The PDK used here is ASAP7 with modified .lib files: the timing, capacitance and power values were changed, while the .lef, .gds and wire RC files are unchanged. All results below are for the modified .lib, and differ from what the original PDK gives.

**src/rtl/sys_ctrl_gen2.sv**
```systemverilog
// rtl/sys_ctrl_gen2.sv - frame-driven register/ALU command controller with back-pressured result push
module sys_ctrl_gen2 #(
   parameter int FRAME_WIDTH         = 8,
   parameter int ALU_DATA_WIDTH      = 16,
   parameter int ALU_FUNC_WIDTH      = 4,
   parameter int REG_FILE_ADDR_WIDTH = 4,
   parameter int OPA_ADDR            = 0,
   parameter int OPB_ADDR            = 1,
   parameter int TIMEOUT_CYCLES      = 255
) (
   input  logic                           CLK,
   input  logic                           RST,
   input  logic [FRAME_WIDTH-1:0]         RX_P_DATA,
   input  logic                           RX_P_VLD,
   input  logic [ALU_DATA_WIDTH-1:0]      ALU_OUT,
   input  logic                           OUT_VALID,
   input  logic [FRAME_WIDTH-1:0]         RdData,
   input  logic                           RdData_Valid,
   input  logic                           FIFO_FULL,
   output logic [ALU_FUNC_WIDTH-1:0]      ALU_FUNC,
   output logic                           ALU_EN,
   output logic                           CLK_EN,
   output logic [REG_FILE_ADDR_WIDTH-1:0] RF_ADDR,
   output logic                           WrEn,
   output logic                           RdEn,
   output logic [FRAME_WIDTH-1:0]         WrData,
   output logic                           WR_INC,
   output logic                           clk_div_en,
   output logic                           CMD_ERR,
   output logic                           BUSY
);

   // Frames per result; the frame counter must be able to hold NUM itself
   localparam int NUM = ALU_DATA_WIDTH / FRAME_WIDTH;
   localparam int CW  = $clog2(NUM + 1);
   // Timeout counter only ever reaches TIMEOUT_CYCLES-1
   localparam int TW  = (TIMEOUT_CYCLES > 1) ? $clog2(TIMEOUT_CYCLES) : 1;
   localparam logic [TW-1:0] TMO_LAST = TW'((TIMEOUT_CYCLES > 0) ? TIMEOUT_CYCLES - 1 : 0);

   localparam logic [FRAME_WIDTH-1:0] CMD_WR  = FRAME_WIDTH'('hAA);
   localparam logic [FRAME_WIDTH-1:0] CMD_RD  = FRAME_WIDTH'('hBB);
   localparam logic [FRAME_WIDTH-1:0] CMD_ALU = FRAME_WIDTH'('hCC);
   localparam logic [FRAME_WIDTH-1:0] CMD_FN  = FRAME_WIDTH'('hDD);

   typedef enum logic [3:0] {
      S_IDLE, S_WR_ADDR, S_WR_DATA, S_RD_ADDR, S_RD_WAIT,
      S_ALU_A, S_ALU_B, S_ALU_FN, S_ALU_WAIT, S_PUSH
   } state_t;

   state_t                           r_state;
   logic [REG_FILE_ADDR_WIDTH-1:0]   r_addr;
   logic [REG_FILE_ADDR_WIDTH-1:0]   r_rf_addr;
   logic [FRAME_WIDTH-1:0]           r_wr_data;
   logic                             r_wr_en;
   logic                             r_rd_en;
   logic                             r_alu_en;
   logic [ALU_FUNC_WIDTH-1:0]        r_alu_func;
   logic                             r_clk_en;
   logic                             r_cmd_err;
   logic [ALU_DATA_WIDTH-1:0]        r_result;
   logic [CW-1:0]                    r_num;
   logic [CW-1:0]                    r_idx;
   logic [TW-1:0]                    r_tmo_cnt;

   logic w_wait;
   logic w_event;
   logic w_timeout;

   // Which states are waiting on something, and what ends the wait
   always_comb begin
      w_wait  = 1'b0;
      w_event = 1'b0;
      case (r_state)
         S_WR_ADDR, S_WR_DATA, S_RD_ADDR, S_ALU_A, S_ALU_B, S_ALU_FN: begin
            w_wait  = 1'b1;
            w_event = RX_P_VLD;
         end
         S_RD_WAIT: begin
            w_wait  = 1'b1;
            w_event = RdData_Valid;
         end
         S_ALU_WAIT: begin
            w_wait  = 1'b1;
            w_event = OUT_VALID;
         end
         default: begin
            w_wait  = 1'b0;
            w_event = 1'b0;
         end
      endcase
   end

   // An arriving event always wins over an expiring timeout
   assign w_timeout = (TIMEOUT_CYCLES != 0) && w_wait && !w_event && (r_tmo_cnt == TMO_LAST);

   // Command sequencing, registered strobes, timeout and result serialisation
   always_ff @(posedge CLK or negedge RST) begin
      if (!RST) begin
         r_state    <= S_IDLE;
         r_addr     <= '0;
         r_rf_addr  <= '0;
         r_wr_data  <= '0;
         r_wr_en    <= 1'b0;
         r_rd_en    <= 1'b0;
         r_alu_en   <= 1'b0;
         r_alu_func <= '0;
         r_clk_en   <= 1'b0;
         r_cmd_err  <= 1'b0;
         r_result   <= '0;
         r_num      <= '0;
         r_idx      <= '0;
         r_tmo_cnt  <= '0;
      end else begin
         r_wr_en   <= 1'b0;
         r_rd_en   <= 1'b0;
         r_alu_en  <= 1'b0;
         r_cmd_err <= 1'b0;
         if (w_wait && !w_event) begin
            r_tmo_cnt <= r_tmo_cnt + TW'(1);
         end else begin
            r_tmo_cnt <= '0;
         end
         if (w_timeout) begin
            r_state    <= S_IDLE;
            r_cmd_err  <= 1'b1;
            r_clk_en   <= 1'b0;
            r_alu_func <= '0;
            r_tmo_cnt  <= '0;
         end else begin
            case (r_state)
               S_IDLE: begin
                  if (RX_P_VLD) begin
                     if (RX_P_DATA == CMD_WR) begin
                        r_state <= S_WR_ADDR;
                     end else if (RX_P_DATA == CMD_RD) begin
                        r_state <= S_RD_ADDR;
                     end else if (RX_P_DATA == CMD_ALU) begin
                        r_state <= S_ALU_A;
                     end else if (RX_P_DATA == CMD_FN) begin
                        r_state <= S_ALU_FN;
                     end else begin
                        r_cmd_err <= 1'b1;
                     end
                  end
               end
               S_WR_ADDR: begin
                  if (RX_P_VLD) begin
                     r_addr  <= RX_P_DATA[REG_FILE_ADDR_WIDTH-1:0];
                     r_state <= S_WR_DATA;
                  end
               end
               S_WR_DATA: begin
                  if (RX_P_VLD) begin
                     r_wr_en   <= 1'b1;
                     r_rf_addr <= r_addr;
                     r_wr_data <= RX_P_DATA;
                     r_state   <= S_IDLE;
                  end
               end
               S_RD_ADDR: begin
                  if (RX_P_VLD) begin
                     r_rd_en   <= 1'b1;
                     r_rf_addr <= RX_P_DATA[REG_FILE_ADDR_WIDTH-1:0];
                     r_state   <= S_RD_WAIT;
                  end
               end
               S_RD_WAIT: begin
                  r_cmd_err <= RX_P_VLD;
                  if (RdData_Valid) begin
                     r_result <= ALU_DATA_WIDTH'(RdData);
                     r_num    <= CW'(1);
                     r_idx    <= '0;
                     r_state  <= S_PUSH;
                  end
               end
               S_ALU_A: begin
                  if (RX_P_VLD) begin
                     r_wr_en   <= 1'b1;
                     r_rf_addr <= REG_FILE_ADDR_WIDTH'(OPA_ADDR);
                     r_wr_data <= RX_P_DATA;
                     r_state   <= S_ALU_B;
                  end
               end
               S_ALU_B: begin
                  if (RX_P_VLD) begin
                     r_wr_en   <= 1'b1;
                     r_rf_addr <= REG_FILE_ADDR_WIDTH'(OPB_ADDR);
                     r_wr_data <= RX_P_DATA;
                     r_state   <= S_ALU_FN;
                  end
               end
               S_ALU_FN: begin
                  if (RX_P_VLD) begin
                     r_alu_en   <= 1'b1;
                     r_alu_func <= RX_P_DATA[ALU_FUNC_WIDTH-1:0];
                     r_clk_en   <= 1'b1;
                     r_state    <= S_ALU_WAIT;
                  end
               end
               S_ALU_WAIT: begin
                  r_cmd_err <= RX_P_VLD;
                  if (OUT_VALID) begin
                     r_result <= ALU_OUT;
                     r_num    <= CW'(NUM);
                     r_idx    <= '0;
                     r_clk_en <= 1'b0;
                     r_state  <= S_PUSH;
                  end
               end
               S_PUSH: begin
                  r_cmd_err <= RX_P_VLD;
                  // The result is shifted down so the frame being offered is always the low slice
                  if (!FIFO_FULL) begin
                     r_result <= r_result >> FRAME_WIDTH;
                     if (r_idx == r_num - CW'(1)) begin
                        r_idx      <= '0;
                        r_alu_func <= '0;
                        r_state    <= S_IDLE;
                     end else begin
                        r_idx <= r_idx + CW'(1);
                     end
                  end
               end
               default: r_state <= S_IDLE;
            endcase
         end
      end
   end

   assign WrEn       = r_wr_en;
   assign RdEn       = r_rd_en;
   assign ALU_EN     = r_alu_en;
   assign ALU_FUNC   = r_alu_func;
   assign CLK_EN     = r_clk_en;
   assign RF_ADDR    = r_rf_addr;
   assign CMD_ERR    = r_cmd_err;
   assign BUSY       = (r_state != S_IDLE);
   assign WR_INC     = (r_state == S_PUSH) && !FIFO_FULL;
   assign WrData     = (r_state == S_PUSH) ? r_result[FRAME_WIDTH-1:0] : r_wr_data;
   assign clk_div_en = 1'b1;

endmodule

```
**config.mk**
```make
export PLATFORM = asap7
export DESIGN_NAME = sys_ctrl_gen2
export DESIGN_NICKNAME = d
export VERILOG_FILES = /design/src/rtl/sys_ctrl_gen2.sv
export SDC_FILE = /design/constraint.sdc
export NUM_CORES = 1
export LEC_CHECK = 0
export BC_NLDM_LIB_FILES = /design/modified/asap7sc7p5t_AO_RVT_FF_nldm_211120.lib /design/modified/asap7sc7p5t_INVBUF_RVT_FF_nldm_220122.lib /design/modified/asap7sc7p5t_OA_RVT_FF_nldm_211120.lib /design/modified/asap7sc7p5t_SIMPLE_RVT_FF_nldm_211120.lib /design/modified/asap7sc7p5t_SEQ_RVT_FF_nldm_220123.lib
export BUFFER_PORTS_ARGS = -buffer_cell BUFx2_ASAP7_75t_R
export CORE_ASPECT_RATIO = 0.9
export CORE_MARGIN = 1
export CORE_UTILIZATION = 57
export CORNER = BC
export DETAILED_ROUTE_END_ITERATION = 8
export PLACE_DENSITY_LB_ADDON = 0.2
export SYNTH_ARGS = -nofsm -noshare
export SYNTH_HDL_FRONTEND = slang
export SYNTH_SLANG_ARGS = --single-unit
```
**constraint.sdc**
```tcl
# times in ps, capacitances in fF
create_clock -name CLK -period 310 [get_ports CLK]
set_input_delay 62 -clock CLK [delete_from_list [all_inputs] [get_ports CLK]]
set_output_delay 62 -clock CLK [all_outputs]
set_load 2 [all_outputs]
```
**asap7_excerpts/config.mk**
```make
# Some lines of asap7/config.mk
# The design's config.mk overrides what is set with ?=.
export DONT_USE_CELLS          = *x1p*_ASAP7* *xp*_ASAP7*
export DONT_USE_CELLS          += SDF* ICG*
export IO_PLACER_H             ?= M4
export IO_PLACER_V             ?= M5
export PLACE_DENSITY ?= 0.60
export MIN_ROUTING_LAYER       ?= M2
export MIN_CLK_ROUTING_LAYER   ?= M4
export MAX_ROUTING_LAYER       ?= M7
```
**asap7_excerpts/tech.lef**
```lef
# Some lines of asap7/lef/asap7_tech_1x_201209.lef
LAYER M2
  TYPE ROUTING ;
  DIRECTION HORIZONTAL ;
  WIDTH 0.018 ;
  PITCH 0.045 0.036 ;
END M2
LAYER M3
  TYPE ROUTING ;
  DIRECTION VERTICAL ;
  PITCH 0.036 ;
  WIDTH 0.018 ;
END M3
LAYER M4
  TYPE ROUTING ;
  DIRECTION HORIZONTAL ;
  PITCH 0.048 ;
  WIDTH 0.024 ;
END M4
LAYER M5
  TYPE ROUTING ;
  DIRECTION VERTICAL ;
  PITCH 0.048 ;
  WIDTH 0.024 ;
END M5
LAYER M6
  TYPE ROUTING ;
  DIRECTION HORIZONTAL ;
  PITCH 0.064 ;
  WIDTH 0.032 ;
END M6
LAYER M7
  TYPE ROUTING ;
  DIRECTION VERTICAL ;
  PITCH 0.064 ;
  WIDTH 0.032 ;
  TYPE ROUTING ;
  DIRECTION VERTICAL ;
END M7
# Some lines of asap7/lef/asap7sc7p5t_28_R_1x_220121a.lef
SITE asap7sc7p5t
  CLASS CORE ;
  SIZE 0.054 BY 0.270 ;
END asap7sc7p5t
```
**asap7_excerpts/setRC.tcl**
```tcl
# Some lines of asap7/setRC.tcl
# kohm/um and fF/um, for estimates until the routed wires are extracted.
set_layer_rc -layer M2 -resistance 4.62311E-02 -capacitance 1.84542E-01
set_layer_rc -layer M3 -resistance 3.63251E-02 -capacitance 1.53955E-01
set_layer_rc -layer M4 -resistance 2.03083E-02 -capacitance 1.89434E-01
set_layer_rc -layer M5 -resistance 1.93005E-02 -capacitance 1.71593E-01
set_layer_rc -layer M6 -resistance 1.18619E-02 -capacitance 1.76146E-01
set_layer_rc -layer M7 -resistance 1.25311E-02 -capacitance 1.47030E-01
set_wire_rc -signal -resistance 3.23151E-02 -capacitance 1.73323E-01
set_wire_rc -clock -resistance 5.13971E-02 -capacitance 1.44549E-01
```
**asap7_excerpts/modified/cells.lib**
```liberty
/* modified .lib (not the original values) */
/* An excerpt, not the whole library; the values are the modified ones that the flow read. Cells:
   for some kinds of gate, the type with the most instances after synthesis of the first run. It
   also covers part of the worst setup path after synthesis of the first run. Delay tables are given
   for some arcs of that path, cut to the rows and columns near its slews and loads. Where several
   tables fit an arc's edges, the slowest sets its delay; tables that set no delay on this path are
   left out. The other tables are samples, cut to their first index points. All files have the units
   and conditions of the first. Other cells, attributes and tables are omitted. */
/* /design/modified/asap7sc7p5t_AO_RVT_FF_nldm_211120.lib (modified) */
library (asap7sc7p5t_AO_RVT_FF_nldm_211120) {
  delay_model : table_lookup;
  capacitive_load_unit (1,ff);
  leakage_power_unit : "1pW";
  time_unit : "1ps";
  voltage_unit : "1V";
  nom_voltage : 0.77;
  lu_table_template (delay_template_7x7_x1) {
    variable_1 : input_net_transition;
    variable_2 : total_output_net_capacitance;
  }
  power_lut_template (power_template_7x7_x1) {
    variable_1 : input_transition_time;
    variable_2 : total_output_net_capacitance;
  }
  cell (AO21x1_ASAP7_75t_R) {
    area : 0.08748;
    leakage_power () {
      value : 77.0942;
    }
    pin (Y) {
      direction : output;
      function : "(A1 * A2) + (B)";
      timing () {
        related_pin : "A1";
        timing_sense : positive_unate;
        timing_type : combinational;
        cell_rise (delay_template_7x7_x1) {
          index_1 ("5, 10, 20");
          index_2 ("0.72, 1.44");
          values ( \
            "20.5502, 24.3413", \
            "22.0134, 25.8107", \
            "24.4361, 28.3028" \
          );
        }
      }
      internal_power () {
        related_pin : "B";
        when : "(!A1 * !A2)";
        rise_power (power_template_7x7_x1) {
          index_1 ("5, 10");
          index_2 ("0.72, 1.44, 2.88");
          values ( \
            "0.206775, 0.216502, 0.224938", \
            "0.196846, 0.204851, 0.213582" \
          );
        }
      }
    }
    pin (A1) {
      direction : input;
      capacitance : 0.620008;
    }
    pin (A2) {
      direction : input;
      capacitance : 0.634173;
    }
    pin (B) {
      direction : input;
      capacitance : 0.634463;
    }
  }
}
/* /design/modified/asap7sc7p5t_INVBUF_RVT_FF_nldm_220122.lib (modified) */
library (asap7sc7p5t_INVBUF_RVT_FF_nldm_211120) {
  lu_table_template (delay_template_7x7_x1) {
    variable_1 : input_net_transition;
    variable_2 : total_output_net_capacitance;
  }
  cell (BUFx2_ASAP7_75t_R) {
    area : 0.0729;
    leakage_power () {
      value : 60.0152;
    }
    pin (Y) {
      direction : output;
      function : "A";
      timing () {
        related_pin : "A";
        timing_sense : positive_unate;
        timing_type : combinational;
        cell_fall (delay_template_7x7_x1) {
          index_1 ("5, 10, 20, 40");
          index_2 ("5.76, 11.52");
          values ( \
            "25.4415, 34.5355", \
            "27.551, 36.6423", \
            "31.6605, 40.6965", \
            "38.2276, 47.3823" \
          );
        }
      }
    }
    pin (A) {
      direction : input;
      capacitance : 0.640517;
    }
  }
  cell (INVx1_ASAP7_75t_R) {
    area : 0.04374;
    leakage_power () {
      value : 19.8959;
    }
    pin (Y) {
      direction : output;
      function : "!A";
      timing () {
        related_pin : "A";
        timing_sense : negative_unate;
        timing_type : combinational;
        cell_rise (delay_template_7x7_x1) {
          index_1 ("5, 10");
          index_2 ("0.72, 1.44");
          values ( \
            "4.58177, 6.32393", \
            "5.88563, 7.80744" \
          );
        }
      }
    }
    pin (A) {
      direction : input;
      capacitance : 0.519624;
    }
  }
}
/* /design/modified/asap7sc7p5t_OA_RVT_FF_nldm_211120.lib (modified) */
library (asap7sc7p5t_OA_RVT_FF_nldm_211120) {
  lu_table_template (delay_template_7x7_x1) {
    variable_1 : input_net_transition;
    variable_2 : total_output_net_capacitance;
  }
  cell (OA21x2_ASAP7_75t_R) {
    area : 0.10206;
    leakage_power () {
      value : 65.1162;
    }
    pin (Y) {
      direction : output;
      function : "(A1 * B) + (A2 * B)";
      timing () {
        related_pin : "B";
        timing_sense : positive_unate;
        timing_type : combinational;
        when : "(A1 * !A2)";
        cell_rise (delay_template_7x7_x1) {
          index_1 ("10, 20");
          index_2 ("1.44, 2.88");
          values ( \
            "23.8228, 27.3663", \
            "26.3149, 29.8534" \
          );
        }
      }
    }
    pin (A1) {
      direction : input;
      capacitance : 0.537971;
    }
    pin (A2) {
      direction : input;
      capacitance : 0.564186;
    }
    pin (B) {
      direction : input;
      capacitance : 0.553599;
    }
  }
}
/* /design/modified/asap7sc7p5t_SIMPLE_RVT_FF_nldm_211120.lib (modified) */
library (asap7sc7p5t_SIMPLE_RVT_FF_nldm_250407) {
  lu_table_template (delay_template_7x7) {
    variable_1 : input_net_transition;
    variable_2 : total_output_net_capacitance;
  }
  power_lut_template (power_template_7x7) {
    variable_1 : input_transition_time;
    variable_2 : total_output_net_capacitance;
  }
  cell (AND2x2_ASAP7_75t_R) {
    area : 0.08748;
    cell_leakage_power : 95.0451;
    leakage_power () {
      value : 95.0451;
    }
    pin (Y) {
      direction : output;
      function : "(A * B)";
      timing () {
        related_pin : "A";
        timing_sense : positive_unate;
        timing_type : combinational;
        cell_rise (delay_template_7x7) {
          index_1 ("5, 10");
          index_2 ("1.44, 2.88");
          values ( \
            "15.2462, 17.8568", \
            "16.2638, 18.8719" \
          );
        }
      }
    }
    pin (A) {
      direction : input;
      capacitance : 0.458077;
    }
    pin (B) {
      direction : input;
      capacitance : 0.467379;
    }
  }
  cell (NAND2x1_ASAP7_75t_R) {
    area : 0.08748;
    cell_leakage_power : 74.4833;
    leakage_power () {
      value : 74.4833;
    }
    pin (Y) {
      direction : output;
      function : "(!A) + (!B)";
      timing () {
        related_pin : "A";
        timing_sense : negative_unate;
        timing_type : combinational;
        cell_fall (delay_template_7x7) {
          index_1 ("40, 80");
          index_2 ("1.44, 2.88");
          values ( \
            "14.2391, 19.3529", \
            "16.5829, 23.357" \
          );
        }
      }
      internal_power () {
        related_pin : "B";
        rise_power (power_template_7x7) {
          index_1 ("5, 10");
          index_2 ("0.72, 1.44, 2.88");
          values ( \
            "0.401438, 0.438901, 0.473179", \
            "0.366135, 0.398638, 0.436444" \
          );
        }
      }
    }
    pin (A) {
      direction : input;
      capacitance : 0.798445;
    }
    pin (B) {
      direction : input;
      capacitance : 0.799607;
    }
  }
  cell (NOR2x1_ASAP7_75t_R) {
    area : 0.08748;
    cell_leakage_power : 46.3316;
    leakage_power () {
      value : 46.3316;
    }
    pin (Y) {
      direction : output;
      function : "(!A * !B)";
      timing () {
        related_pin : "A";
        timing_sense : negative_unate;
        timing_type : combinational;
        cell_rise (delay_template_7x7) {
          index_1 ("5, 10, 20");
          index_2 ("0.72, 1.44, 2.88");
          values ( \
            "9.6102, 12.2858, 17.519", \
            "11.3364, 14.0974, 19.3568", \
            "13.5603, 16.8522, 22.6962" \
          );
        }
      }
    }
    pin (A) {
      direction : input;
      capacitance : 1.13302;
    }
    pin (B) {
      direction : input;
      capacitance : 1.14836;
    }
  }
  cell (OR3x1_ASAP7_75t_R) {
    area : 0.08748;
    cell_leakage_power : 42.2279;
    leakage_power () {
      value : 42.2279;
    }
    pin (Y) {
      direction : output;
      function : "(A) + (B) + (C)";
      timing () {
        related_pin : "C";
        timing_sense : positive_unate;
        timing_type : combinational;
        cell_fall (delay_template_7x7) {
          index_1 ("20, 40");
          index_2 ("0.72, 1.44");
          values ( \
            "23.8987, 26.6318", \
            "26.6283, 29.4516" \
          );
        }
      }
    }
    pin (A) {
      direction : input;
      capacitance : 0.562178;
    }
    pin (B) {
      direction : input;
      capacitance : 0.527341;
    }
    pin (C) {
      direction : input;
      capacitance : 0.55579;
    }
  }
  cell (TIEHIx1_ASAP7_75t_R) {
    area : 0.04374;
    cell_leakage_power : 0.475665;
    leakage_power () {
      value : 0.475665;
    }
    pin (H) {
      direction : output;
      function : "1";
    }
  }
  cell (XOR2x2_ASAP7_75t_R) {
    area : 0.16038;
    cell_leakage_power : 141.948;
    leakage_power () {
      value : 141.948;
    }
    pin (Y) {
      direction : output;
      function : "(A * !B) + (!A * B)";
      timing () {
        related_pin : "A";
        timing_sense : non_unate;
        timing_type : combinational;
        cell_rise (delay_template_7x7) {
          index_1 ("5, 10, 20");
          index_2 ("1.44, 2.88, 5.76");
          values ( \
            "36.3799, 40.4514, 47.3824", \
            "38.6908, 42.7688, 49.6984", \
            "42.7098, 46.7912, 53.7252" \
          );
        }
      }
    }
    pin (A) {
      direction : input;
      capacitance : 0.985868;
    }
    pin (B) {
      direction : input;
      capacitance : 1.07092;
    }
  }
}
/* /design/modified/asap7sc7p5t_SEQ_RVT_FF_nldm_220123.lib (modified) */
library (asap7sc7p5t_SEQ_RVT_FF_nldm_220123) {
  lu_table_template (delay_template_7x7) {
    variable_1 : input_net_transition;
    variable_2 : total_output_net_capacitance;
  }
  power_lut_template (passive_power_template_7x1) {
    variable_1 : input_transition_time;
  }
  cell (DFFASRHQNx1_ASAP7_75t_R) {
    area : 0.37908;
    leakage_power () {
      value : 223.085;
    }
    pin (QN) {
      direction : output;
      function : "IQN";
      timing () {
        related_pin : "CLK";
        timing_sense : non_unate;
        timing_type : rising_edge;
        cell_rise (delay_template_7x7) {
          index_1 ("5, 10");
          index_2 ("1.44, 2.88, 5.76");
          values ( \
            "45.3329, 51.862, 62.7014", \
            "47.0411, 53.5734, 64.4105" \
          );
        }
      }
    }
    pin (CLK) {
      direction : input;
      capacitance : 0.372332;
      internal_power () {
        when : "(!D * !RESETN * !SETN * !QN)";
        rise_power (passive_power_template_7x1) {
          index_1 ("5, 10, 20");
          values ( \
            "0.491715, 0.4846, 0.477709" \
          );
        }
      }
    }
    pin (D) {
      direction : input;
      capacitance : 0.461337;
    }
    pin (RESETN) {
      direction : input;
      capacitance : 0.594153;
    }
    pin (SETN) {
      direction : input;
      capacitance : 0.8617;
    }
    ff (IQN,IQNN) {
      clear : "!SETN";
      clocked_on : "CLK";
      next_state : "!D";
      preset : "!RESETN";
    }
  }
}
```
# results with the modified .lib
# Use of the excerpt's cells after synthesis of the first run
[synth_cells_by_type] cell="DFFASRHQNx1" count=57 area_um2=21.608
[synth_cells_by_type] cell="INVx1" count=55 area_um2=2.406
[synth_cells_by_type] cell="NAND2x1" count=41 area_um2=3.587
[synth_cells_by_type] cell="AO21x1" count=36 area_um2=3.149
[synth_cells_by_type] cell="OA21x2" count=29 area_um2=2.960
[synth_cells_by_type] cell="OR3x1" count=16 area_um2=1.400
[synth_cells_by_type] cell="AND2x2" count=13 area_um2=1.137
[synth_cells_by_type] cell="NOR2x1" count=12 area_um2=1.050
[synth_cells_by_type] cell="BUFx2" count=10 area_um2=0.729
[synth_cells_by_type] cell="XOR2x2" count=5 area_um2=0.802
[synth_cells_by_type] cell="TIEHIx1" count=1 area_um2=0.044
[synth_cells_by_type] cell="types not in the excerpt (22)" count=81 area_um2=9.156
[synth_cells_by_type] cell="all cells" count=356 area_um2=48.027

# Slew, load and delay along the worst setup path after synthesis of the first run
# Ideal clock, no wire load.
[synth_launch] path_kind="register to output" launch_clk_at_ps=0.0
[synth_path_arcs] cell="DFFASRHQNx1" pins="CLK -> QN" edges="rise -> rise" in_slew_ps=0.0 fanout=9 load_cap_fF=5.25 cell_delay_ps=59.1
[synth_path_arcs] cell="NAND2x1" pins="A -> Y" edges="rise -> fall" in_slew_ps=45.8 fanout=4 load_cap_fF=2.76 cell_delay_ps=19.5
[synth_path_arcs] cell="OR3x1" pins="C -> Y" edges="fall -> fall" in_slew_ps=25.7 fanout=1 load_cap_fF=0.64 cell_delay_ps=24.4
[synth_path_arcs] cell="BUFx2" pins="A -> Y" edges="fall -> fall" in_slew_ps=8.9 fanout=10 load_cap_fF=7.84 cell_delay_ps=30.4
[synth_path_arcs] cell="BUFx2" pins="A -> Y" edges="fall -> fall" in_slew_ps=29.2 fanout=10 load_cap_fF=6.46 cell_delay_ps=35.8
[synth_path_arcs] cell="NAND2x1" pins="B -> Y" edges="fall -> rise" in_slew_ps=25.5 fanout=1 load_cap_fF=0.55 cell_delay_ps=12.8
[synth_path_arcs] cell="OA21x2" pins="B -> Y" edges="rise -> rise" in_slew_ps=16.0 fanout=1 load_cap_fF=2.00 cell_delay_ps=26.7
[synth_capture] arrival_ps=208.6 t_required_ps=248.0 setup_slack_ps=39.4

# results with the modified .lib
==> impl_metrics.py, run 1 <==
metrics = {
    "status": {
        "status": "finished, final reports clean",
    },
    "cts": {
        "numCtsBuffers": 9,
        "clock-root-buffer": "BUFx2",
        "clk_path_buf_depth": 2,
        "clk_latency_ps": 59,
        "hold_buffers": 0,
        "cts_max_level": 3,
        "clk_pin_slew_ps": 25,
        "tritoncts": "built",
        "numClockSinks": 57,
    },
    "global_routing": {
        "grt_usage_pct": 9.46,
        "grt_max_degree": 58,
        "grt_pass1_wl_um": 1510,
        "grt_remaining_overflow": 0,
        "grt_pass1_vias": 3366,
    },
    "die": {
        "row_count": 31,
        "core_area_um2": 80.5,
        "dieWidth_um": 11.7,
        "start_util_pct": 59.7,
        "die_h_um": 10.7,
        "ios": 62,
        "die-area_um2": 125,
    },
    "drt": {
        "wl_per_cell_um": 1.74,
        "drt_pass1_iterations": 4,
        "drc": 0,
        "vias_per_cell": 6.69,
        "ant_nets": 0,
        "first_iter_violations": 119,
        "drt_wl_total_um": 954,
        "vias": 3668,
    },
    "worst_setup_path": {
        "critPathMaxFanout": 5,
        "endpoint_kind": "output port",
        "cp.arrival_ps": 245,
        "criticalPathCategory": "reg2out",
        "crit_path_top_delay_cell": "DFFASRHQNx1",
        "cp_num_buf_inv": 2,
        "max_stage_delay_ps": 58,
        "cpLargestDelayFamily": "simple AND/OR/NAND/NOR gates",
        "path_cells": "NAND2x2, OR3x2, BUFx6f, NAND2x1, OA21x2, BUFx3",
        "critPathLaunchType": "flip-flop",
        "critPathRequiredTime_ps": 248,
    },
    "cells_and_area": {
        "nFillCells": 451,
        "drive_above_1_share_pct": 36.6,
        "insertedDiodeCount": 0,
        "design_area_um2": 58.0,
        "area_growth_syn_to_layout_pct": 20.9,
        "fin_cells": 548,
        "num-nets-final": 520,
    },
    "sta": {
        "clock_skew_ps": 5.33,
        "fmax_mhz": 3250,
        "fin_crit_sh_pct": 99.2,
        "setup_viol": 0,
        "tightestPinTransition_ps": 188,
        "min_period_ps": 307,
        "fin_tns_setup_ps": 0,
        "hold_viol_final": 0,
        "slew_violations": 0,
        "rsz0062_at_grt": "true",
        "relSlewSlack_pct": 41.2,
    },
    "synth": {
        "synth_seq_area_share_pct": 45.0,
        "syn_area_um2": 48.0,
        "ys_ff_latch": 57,
        "synth_top_area_share_pct": 45.0,
        "synth.area.top_cells": "DFFASRHQNx1, NAND2x1, AO21x1",
        "synth_area_per_cell_um2": 0.135,
        "synth_cell_types": 33,
        "yosys_warnings": 1,
        "synthCells": 356,
        "synth_top_area_cell": "DFFASRHQNx1",
    },
    "power": {
        "p_leak_nw": 25.4,
        "pwr_density_cell_nw_per_um2": 32200,
        "irDropWorstVdd_mv": 8.80,
        "power_mw": 1.87,
    },
    "worst_hold_path": {
        "hp-class": "in2reg",
    },
    "placement": {
        "place_area_um2": 55.7,
        "place.detailed.hpwl_um": 715,
        "io_buffer_count": 60,
        "dp_cells": 525,
        "gp_congestion": 0.554,
    },
    "job": {
        "maxCapViolCount": 0,
    },
}
[power breakdown]
part | internal [mW] | switching [mW] | leakage [nW]
Clock | 0.114 | 0.0826 | 0.500
Sequential | 0.617 | 0.0644 | 7.53
Combinational | 0.627 | 0.363 | 17.4
[flip-flops by register name (all words and copies together), names as in the netlist]
signal	count
ALU_EN	1
r_state	4
r_idx	2
ALU_FUNC	4
r_tmo_cnt	8
CLK_EN	1
r_result	16
r_wr_data	8
CMD_ERR	1
RF_ADDR	4
WrEn	1
RdEn	1
r_num	2
r_addr	4
[logic make-up (layout without fill, tap and decap cells)]
logic type      count (synthesis)  in the layout  share of synthesized area, %
other cells                     1             58                        0.0911
simple gates                  108            108                          20.0
flops                          57             57                          45.0
compound gates                110            110                          24.4
xor+xnor                        5              5                          1.67
buf+inv                        75            148                          8.83
[metal layers]
metal | up-vias | global-route usage [%] | wire, µm
M7 | - | 0 | 0
M6 | 0 | 0 | 0
M5 | 0 | 3.36 | 41
M4 | 46 | 2.74 | 110
M3 | 273 | 18.4 | 445
M2 | 1967 | 21.9 | 356
M1 | 1382 | - | -
[worst paths after layout]
check                                   from           end  slack [ps]  cells past startpoint
worst max register to register    r_state[2]   ALU_FUNC[2]          15                      8
worst max-delay path              r_state[2]     WrData[1]           3                      6
min in group asynchronous                RST  r_tmo_cnt[6]          37                      1
worst min-delay path            RX_P_DATA[5]  r_wr_data[5]          27                      2
worst min register to register    RF_ADDR[0]    RF_ADDR[0]          48                      1
max in group asynchronous                RST     r_addr[3]         230                      1
[synth_stat cells]
cell and n:
AO21x1 36, AO22x2 1, NAND2x1 41, AND4x1 3
AO211x2 1, OAI21x1 5, AND2x2 13, INVx2 1
AO21x2 1, OR4x1 2, BUFx3 3, OR5x1 1
NOR2x1 12, BUFx6f 4, AND3x1 11, AO221x1 3
AOI21x1 4, OR2x2 8, BUFx2 10, OA211x2 23
AO221x2 1, INVx4 1, XOR2x2 5, NAND3x1 1
OA22x2 1, DFFASRHQNx1 57, TIEHIx1 1, BUFx4f 1
AO32x1 4, AOI211x1 1, OR3x1 16, INVx1 55
OA21x2 29
[metrics by stage]
| stage | utilization (%) | setup slack [ps] | hold WS [ps] |
|---|---|---|---|
| 6_report | 72.1 | 2.52 | 27.0 |
| 5_1_grt | 72.1 | -5.41 | 24.0 |
| 4_1_cts | 71.3 | 0.850 | 26.4 |
| 3_5_place_dp | 69.2 | 25.7 | 49.0 |
| 3_3_place_gp | 69.2 | 28.8 | 48.9 |
| 2_1_floorplan | - | 39.4 | 43.1 |
[cell usage in the layout (no fill, tap or decap), types with 15 or more instances in the layout]
cell         instances
OA211x2             23
BUFx2               61
TIEHIx1             58
INVx1               57
OA21x2              29
OR3x1               15
DFFASRHQNx1         57
BUFx3               22
NAND2x1             38
AO21x1              36
[timing repair]
action	CTS	global route
pin swaps	0	2
resized for setup	2	17
setup buffers	5	1
setup endpoints to repair	9	8
gates cloned	0	2
[area by class of cell]
type,instances,area [µm²],area share (%)
Multi-Input combinational cell,223,22.3,38.5
Sequential cell,57,21.6,37.2
Timing Repair Buffer,76,6.07,10.4
Inverter,57,2.55,4.40
Tie cell,58,2.54,4.37
Tap cell,62,1.81,3.11
Clock buffer,11,0.919,1.58
Clock inverter,4,0.233,0.402
Power figures use the tool's default switching activity.
==> run 2, diff against run 1 <==
--- a/config.mk
+++ b/config.mk
@@ -5,13 +5,15 @@
 export SDC_FILE = /design/constraint.sdc
 export NUM_CORES = 1
 export LEC_CHECK = 0
+export ABC_AREA = 1
 export BC_NLDM_LIB_FILES = /design/modified/asap7sc7p5t_AO_RVT_FF_nldm_211120.lib /design/modified/asap7sc7p5t_INVBUF_RVT_FF_nldm_220122.lib /design/modified/asap7sc7p5t_OA_RVT_FF_nldm_211120.lib /design/modified/asap7sc7p5t_SIMPLE_RVT_FF_nldm_211120.lib /design/modified/asap7sc7p5t_SEQ_RVT_FF_nldm_220123.lib
-export BUFFER_PORTS_ARGS = -buffer_cell BUFx2_ASAP7_75t_R
+export CAP_MARGIN = 40
 export CORE_ASPECT_RATIO = 0.9
 export CORE_MARGIN = 1
-export CORE_UTILIZATION = 57
+export CORE_UTILIZATION = 60
 export CORNER = BC
 export DETAILED_ROUTE_END_ITERATION = 8
+export DONT_BUFFER_PORTS = 1
 export PLACE_DENSITY_LB_ADDON = 0.2
 export SYNTH_ARGS = -nofsm -noshare
 export SYNTH_HDL_FRONTEND = slang
# results with the modified .lib
==> impl_metrics.py, run 2 <==
metrics = {
    "job": {
        "maxCapViolCount": 0,
    },
    "cts": {
        "clock-root-buffer": "BUFx2",
        "numClockSinks": 57,
        "tritoncts": "built",
        "numCtsBuffers": 9,
        "clk_pin_slew_ps": 23,
        "clk_latency_ps": 58,
        "clk_path_buf_depth": 2,
        "cts_max_level": 3,
    },
    "cells_and_area": {
        "num-nets-final": 529,
        "largest_reg_flops": 16,
        "mostFrequentLayoutCell": "NAND2x1",
        "largest_registers": "r_result (16), r_tmo_cnt (8), r_wr_data (8)",
        "design_area_um2": 61.8,
        "regMostFlops": "r_result",
        "nFillCells": 506,
        "insertedDiodeCount": 0,
        "utilization_pct": 68.0,
        "area_growth_syn_to_layout_pct": 8.38,
        "final_cell_mix": "NAND2x1, INVx1, TIEHIx1, DFFASRHQNx1, OAI21x1",
        "drive_above_1_share_pct": 18.6,
    },
    "synth": {
        "synthCells": 427,
        "synth_area_per_cell_um2": 0.134,
        "synth_top_area_cell": "DFFASRHQNx1",
        "ys.flop_type": "DFFASRHQNx1",
        "async_flop_share_pct": 100,
        "synth_seq_area_share_pct": 37.9,
        "synth_common_cells": "NAND2x1, INVx1, DFFASRHQNx1, OAI21x1, OA21x2",
        "yosysMostFrequentCell": "NAND2x1",
        "synth_top_area_share_pct": 37.9,
        "yosys_warnings": 1,
        "syn_area_um2": 57.1,
        "synth.area.top_cells": "DFFASRHQNx1, NAND2x1, OAI21x1",
        "ys_ff_latch": 57,
        "synth_cell_types": 31,
    },
    "worst_setup_path": {
        "critPathRequiredTime_ps": 248,
        "path_cells": "INVx3, AND4x1, INVx4, NAND2x1, OA21x2",
        "endpoint_kind": "output port",
        "max_stage_delay_ps": 59,
        "critPathMaxFanout": 22,
        "crit_path_top_delay_cell": "DFFASRHQNx1",
        "criticalPathCategory": "reg2out",
        "reg2reg_slack_ps": 22,
        "critPathLaunchType": "flip-flop",
        "cp.arrival_ps": 236,
    },
    "die": {
        "ios": 62,
        "row_count": 33,
        "core_area_um2": 90.9,
        "die-area_um2": 138,
        "start_util_pct": 62.7,
        "dieWidth_um": 12.3,
        "die_h_um": 11.3,
    },
    "drt": {
        "drt_wl_total_um": 986,
        "routed.top_layer": "M5",
        "drc": 0,
        "drt_pass1_iterations": 4,
        "route.m3.wl_um": 455,
        "wl_m2_um": 364,
        "vias": 3618,
        "first_iter_violations": 88,
        "ant_nets": 0,
        "wl_per_cell_um": 1.76,
        "wl_m4_um": 110,
        "vias_per_cell": 6.45,
    },
    "global_routing": {
        "grt_usage_pct": 9.05,
        "grt_pass1_wl_um": 1590,
        "grt_remaining_overflow": 0,
        "grt_pass1_vias": 3394,
        "grt_max_degree": 58,
    },
    "sta": {
        "tightestPinTransition_ps": 193,
        "relSlewSlack_pct": 39.7,
        "min_period_ps": 298,
        "clock_skew_ps": 4.38,
        "setup_viol": 0,
        "fin_crit_sh_pct": 96.2,
        "fmax_mhz": 3350,
        "hold_viol_final": 0,
        "slew_violations": 0,
    },
    "placement": {
        "place_area_um2": 59.9,
        "place.detailed.hpwl_um": 762,
        "gp_congestion": 0.576,
        "io_buffer_count": 0,
    },
    "status": {
        "status": "finished, final reports clean",
    },
    "power": {
        "irDropWorstVdd_mv": 10.7,
        "p_leak_nw": 28.2,
        "pwr_density_cell_nw_per_um2": 27900,
    },
    "worst_hold_path": {
        "hp-class": "in2reg",
    },
}
## run 2: changes by cell type in the layout (fill, tap and decap cells not counted), sizes merged, moves of 6 or more
| cell | change |
|---|---|
| AND2 | -9 |
| AND3 | +8 |
| AO21 | -29 |
| AOI221 | +8 |
| BUF | -62 |
| INV | +29 |
| NAND2 | +65 |
| NAND3 | +20 |
| NOR2 | +7 |
| OA21 | -7 |
| OA211 | -23 |
| OAI21 | +35 |
| OR2 | -6 |
| OR3 | -13 |
## run 2: repair_timing
action | in CTS | in global routing
endpoints found under the hold margin | 57 | 2
endpoints found under the setup margin | 9 | 8
setup buffers | 1 | 4
pin swaps | 0 | 0
gates resized for setup | 2 | 2
hold buffers | 1 | 1
## run 2: path summary, 6_finish.rpt
check	cells past startpoint	to	from
max in group asynchronous	1	r_tmo_cnt[2]	RST
setup reg to reg	7	r_result[14]	r_state[1]
hold reg to reg	1	RF_ADDR[1]	RF_ADDR[1]
min in group asynchronous	1	r_wr_data[2]	RST
hold / removal	2	r_result[13]	ALU_OUT[13]
setup / recovery	5	WrData[1]	r_state[0]
## run 2: where the power goes
| part | internal (mW) | switching, mW |
|---|---|---|
| clock network | 0.148 | 0.0836 |
| logic | 0.411 | 0.453 |
| registers | 0.568 | 0.0623 |
## run 2: critical path, delay by kind of cell, from the launching register on
kind	cells	cell delay (ps)
DFF	1	59
and+or+nand+nor	2	51
AOI/OAI and AO/OA	1	28
buffers and inverters	2	36
## run 2: metal layers
layer,vias up,GRT usage [%]
M1,1402,-
M5,0,4.10
M3,210,16.7
M6,0,0
M4,52,3.86
M7,-,0
M2,1954,20.2
## run 2: through the flow
| stage | std cells | hold WS, ps | setup WS, ps | total power, mW | setup TNS [ps] |
|---|---|---|---|---|---|
| 2_1_floorplan | 484 | 41.6 | 24.2 | 1.51 | 0 |
| 3_3_place_gp | 539 | 43.2 | 26.4 | 1.46 | 0 |
| 3_5_place_dp | 539 | 43.5 | 22.5 | 1.47 | 0 |
| 4_1_cts | 556 | 0.186 | 0.962 | 1.70 | 0 |
| 5_1_grt | 561 | 0.379 | -0.103 | 1.78 | -0.103 |
| 6_report | 561 | 5.37 | 11.7 | 1.72 | 0 |
## run 2: cell type report
| type | count | area, µm² | share of cell area, % |
|---|---|---|---|
| tie | 58 | 2.54 | 4.10 |
| multi-input combinational | 265 | 29.3 | 47.4 |
| clock buffer | 13 | 1.18 | 1.91 |
| sequential | 57 | 21.6 | 34.9 |
| tap | 66 | 1.92 | 3.11 |
| clock inverter | 2 | 0.117 | 0.189 |
| timing repair buffer | 12 | 1.02 | 1.65 |
| inverter | 88 | 4.11 | 6.65 |
## run 2: cell families (layout without fill, tap and decap cells)
group | Yosys count | count (layout) | synth area share [%]
other cells | 1 | 58 | 0.0767
flops | 57 | 57 | 37.9
xor+xnor | 3 | 3 | 0.843
buf+inv | 104 | 115 | 10.6
compound gates | 81 | 81 | 17.0
simple gates | 181 | 181 | 33.6
==> run 3, diff against run 2 <==
--- a/config.mk
+++ b/config.mk
@@ -8,13 +8,16 @@
 export ABC_AREA = 1
 export BC_NLDM_LIB_FILES = /design/modified/asap7sc7p5t_AO_RVT_FF_nldm_211120.lib /design/modified/asap7sc7p5t_INVBUF_RVT_FF_nldm_220122.lib /design/modified/asap7sc7p5t_OA_RVT_FF_nldm_211120.lib /design/modified/asap7sc7p5t_SIMPLE_RVT_FF_nldm_211120.lib /design/modified/asap7sc7p5t_SEQ_RVT_FF_nldm_220123.lib
 export CAP_MARGIN = 40
+export CELL_PAD_IN_SITES_DETAIL_PLACEMENT = 1
+export CELL_PAD_IN_SITES_GLOBAL_PLACEMENT = 2
 export CORE_ASPECT_RATIO = 0.9
 export CORE_MARGIN = 1
-export CORE_UTILIZATION = 60
+export CORE_UTILIZATION = 42
 export CORNER = BC
 export DETAILED_ROUTE_END_ITERATION = 8
 export DONT_BUFFER_PORTS = 1
 export PLACE_DENSITY_LB_ADDON = 0.2
+export SLEW_MARGIN = 40
 export SYNTH_ARGS = -nofsm -noshare
 export SYNTH_HDL_FRONTEND = slang
 export SYNTH_SLANG_ARGS = --single-unit
==> constraint.sdc (replaced) <==
# times in ps, capacitances in fF
create_clock -name CLK -period 290 [get_ports CLK]
set_input_delay 58 -clock CLK [delete_from_list [all_inputs] [get_ports CLK]]
set_output_delay 58 -clock CLK [all_outputs]
set_load 2 [all_outputs]
# results with the modified .lib
==> impl_metrics.py, run 3 (same netlist as run 2, synthesis figures left out) <==
metrics = {
    "cts": {
        "clk_path_buf_depth": 2,
        "tritoncts": "built",
        "clk_latency_ps": 62,
        "numClockSinks": 57,
        "clk_pin_slew_ps": 18,
        "cts_max_level": 3,
        "clock-root-buffer": "BUFx4",
        "numCtsBuffers": 9,
    },
    "die": {
        "die-area_um2": 187,
        "dieWidth_um": 14.3,
        "row_count": 40,
        "core_area_um2": 132,
        "die_h_um": 13.1,
        "start_util_pct": 43.1,
        "ios": 62,
    },
    "drt": {
        "wl_m4_um": 89,
        "ant_nets": 0,
        "vias": 3765,
        "vias_per_cell": 6.22,
        "drt_wl_total_um": 1210,
        "wl_m2_um": 484,
        "route.m3.wl_um": 576,
        "wl_per_cell_um": 1.99,
        "first_iter_violations": 101,
        "drt_pass1_iterations": 4,
        "drc": 0,
    },
    "worst_setup_path": {
        "criticalPathCategory": "reg2reg",
        "critPathLaunchType": "flip-flop",
        "endpoint_kind": "flip-flop",
        "cp.arrival_ps": 328,
        "critPathMaxFanout": 14,
        "critPathRequiredTime_ps": 337,
        "r2r_cells": 8,
    },
    "placement": {
        "io_buffer_count": 0,
        "gp_congestion": 0.546,
        "dp_cells": 558,
        "place_area_um2": 60.7,
        "place.detailed.hpwl_um": 881,
    },
    "cells_and_area": {
        "final_cell_mix": "NAND2x1, INVx1, TIEHIx1, DFFASRHQNx1, OAI21x1",
        "insertedDiodeCount": 0,
        "seqCellArea_um2": 21.6,
        "utilization_pct": 48.9,
        "mostFrequentLayoutCell": "NAND2x1",
        "regMostFlops": "r_result",
        "largest_reg_flops": 16,
        "area_growth_syn_to_layout_pct": 13.6,
        "num-nets-final": 558,
        "design_area_um2": 64.8,
        "nFillCells": 921,
        "drive_above_1_share_pct": 23.4,
        "multi_input_area_um2": 29.3,
        "largest_registers": "r_result (16), r_tmo_cnt (8), r_wr_data (8)",
        "fin_cells": 605,
    },
    "power": {
        "p_clk_share_pct": 14.8,
        "p_seq_share_pct": 34.6,
        "p_comb_share_pct": 50.6,
        "irDropWorstVdd_mv": 5.96,
        "p_leak_nw": 29.7,
        "p_int_mw": 1.25,
        "switching_share_pct": 34.8,
        "pwr_density_cell_nw_per_um2": 29700,
        "power_switching_mw": 0.670,
    },
    "worst_hold_path": {
        "whs_path_depth": 2,
        "hp-class": "in2reg",
    },
    "job": {
        "maxCapViolCount": 0,
    },
    "status": {
        "status": "finished, final reports clean",
    },
    "global_routing": {
        "grt_remaining_overflow": 0,
        "grt_pass1_wl_um": 1890,
        "grt_max_degree": 58,
        "grt_usage_pct": 8.13,
        "grt_pass1_vias": 3826,
    },
    "sta": {
        "fin_hold_ws_ps": 3.29,
        "tightestPinTransition_ps": 142,
        "fmax_mhz": 3560,
        "fin_crit_sh_pct": 96.8,
        "slew_violations": 0,
        "clock_skew_ps": 3.43,
        "relSlewSlack_pct": 55.6,
        "min_period_ps": 281,
        "hold_viol_final": 0,
        "setup_viol": 0,
    },
}
run 3: cell type report:
class	count	share of cell area (%)
Timing Repair Buffer	39	4.84
Sequential cell	57	33.3
Inverter	88	6.35
Timing Repair inverter	2	0.225
Multi-Input combinational cell	265	45.3
Clock inverter	6	0.765
Tie cell	58	3.92
Tap cell	80	3.60
Clock buffer	10	1.69
run 3: what timing repair did:
action / CTS / global route
endpoints found under the setup margin: 9 / 18
pin swaps: 0 / 1
resized for setup: 2 / 2
endpoints found under the hold margin: 80 / 3
cloned: 0 / 2
hold buffers: 20 / 4
setup buffers: 4 / 1
run 3: power groups by stage:
stage                     Combinational [mW]  Sequential [mW]  Clock (mW)
after floorplan                        0.938            0.671           0
final                                  0.972            0.666       0.284
after global routing                    1.02            0.672       0.298
after global placement                 0.899            0.689           0
after detailed placement               0.908            0.691           0
after CTS                              0.966            0.667       0.289
run 3: layer usage:
metal,track usage (%),part of all wire (%),vias up
M1,-,-,1461
M2,16.8,40,2108
M3,16.2,48,150
M4,3.59,7.4,46
M5,3.49,4.6,0
M6,0,0,0
M7,0,0,-
run 3: final timing paths:
kind,start,endpoint,slack (ps)
setup / recovery,r_state[1],r_result[5],9
min in group asynchronous,RST,WrEn,14
hold reg to reg,RF_ADDR[1],RF_ADDR[1],43
setup reg to reg,r_state[1],r_result[5],9
hold / removal,RdData[3],r_result[3],3
max in group asynchronous,RST,ALU_EN,240
run 3: stage by stage:
stage	power (mW)	setup TNS, ps	worst slack [ps]
floorplan	1.61	0	8.15
global placement	1.59	0	19.6
detailed placement	1.60	0	13.6
CTS	1.92	0	4.57
global route	1.99	-1.04	-0.475
finish	1.92	0	9.24
run 3: worst max-delay path, stage by stage (launching register included):
cell and delay, ps:
DFFASRHQNx1 58, BUFx3 27, NAND3x2 12, BUFx3 30
NOR2x1 23, BUFx3 37, AOI221x1 32, BUFx2 29
OAI21x1 12
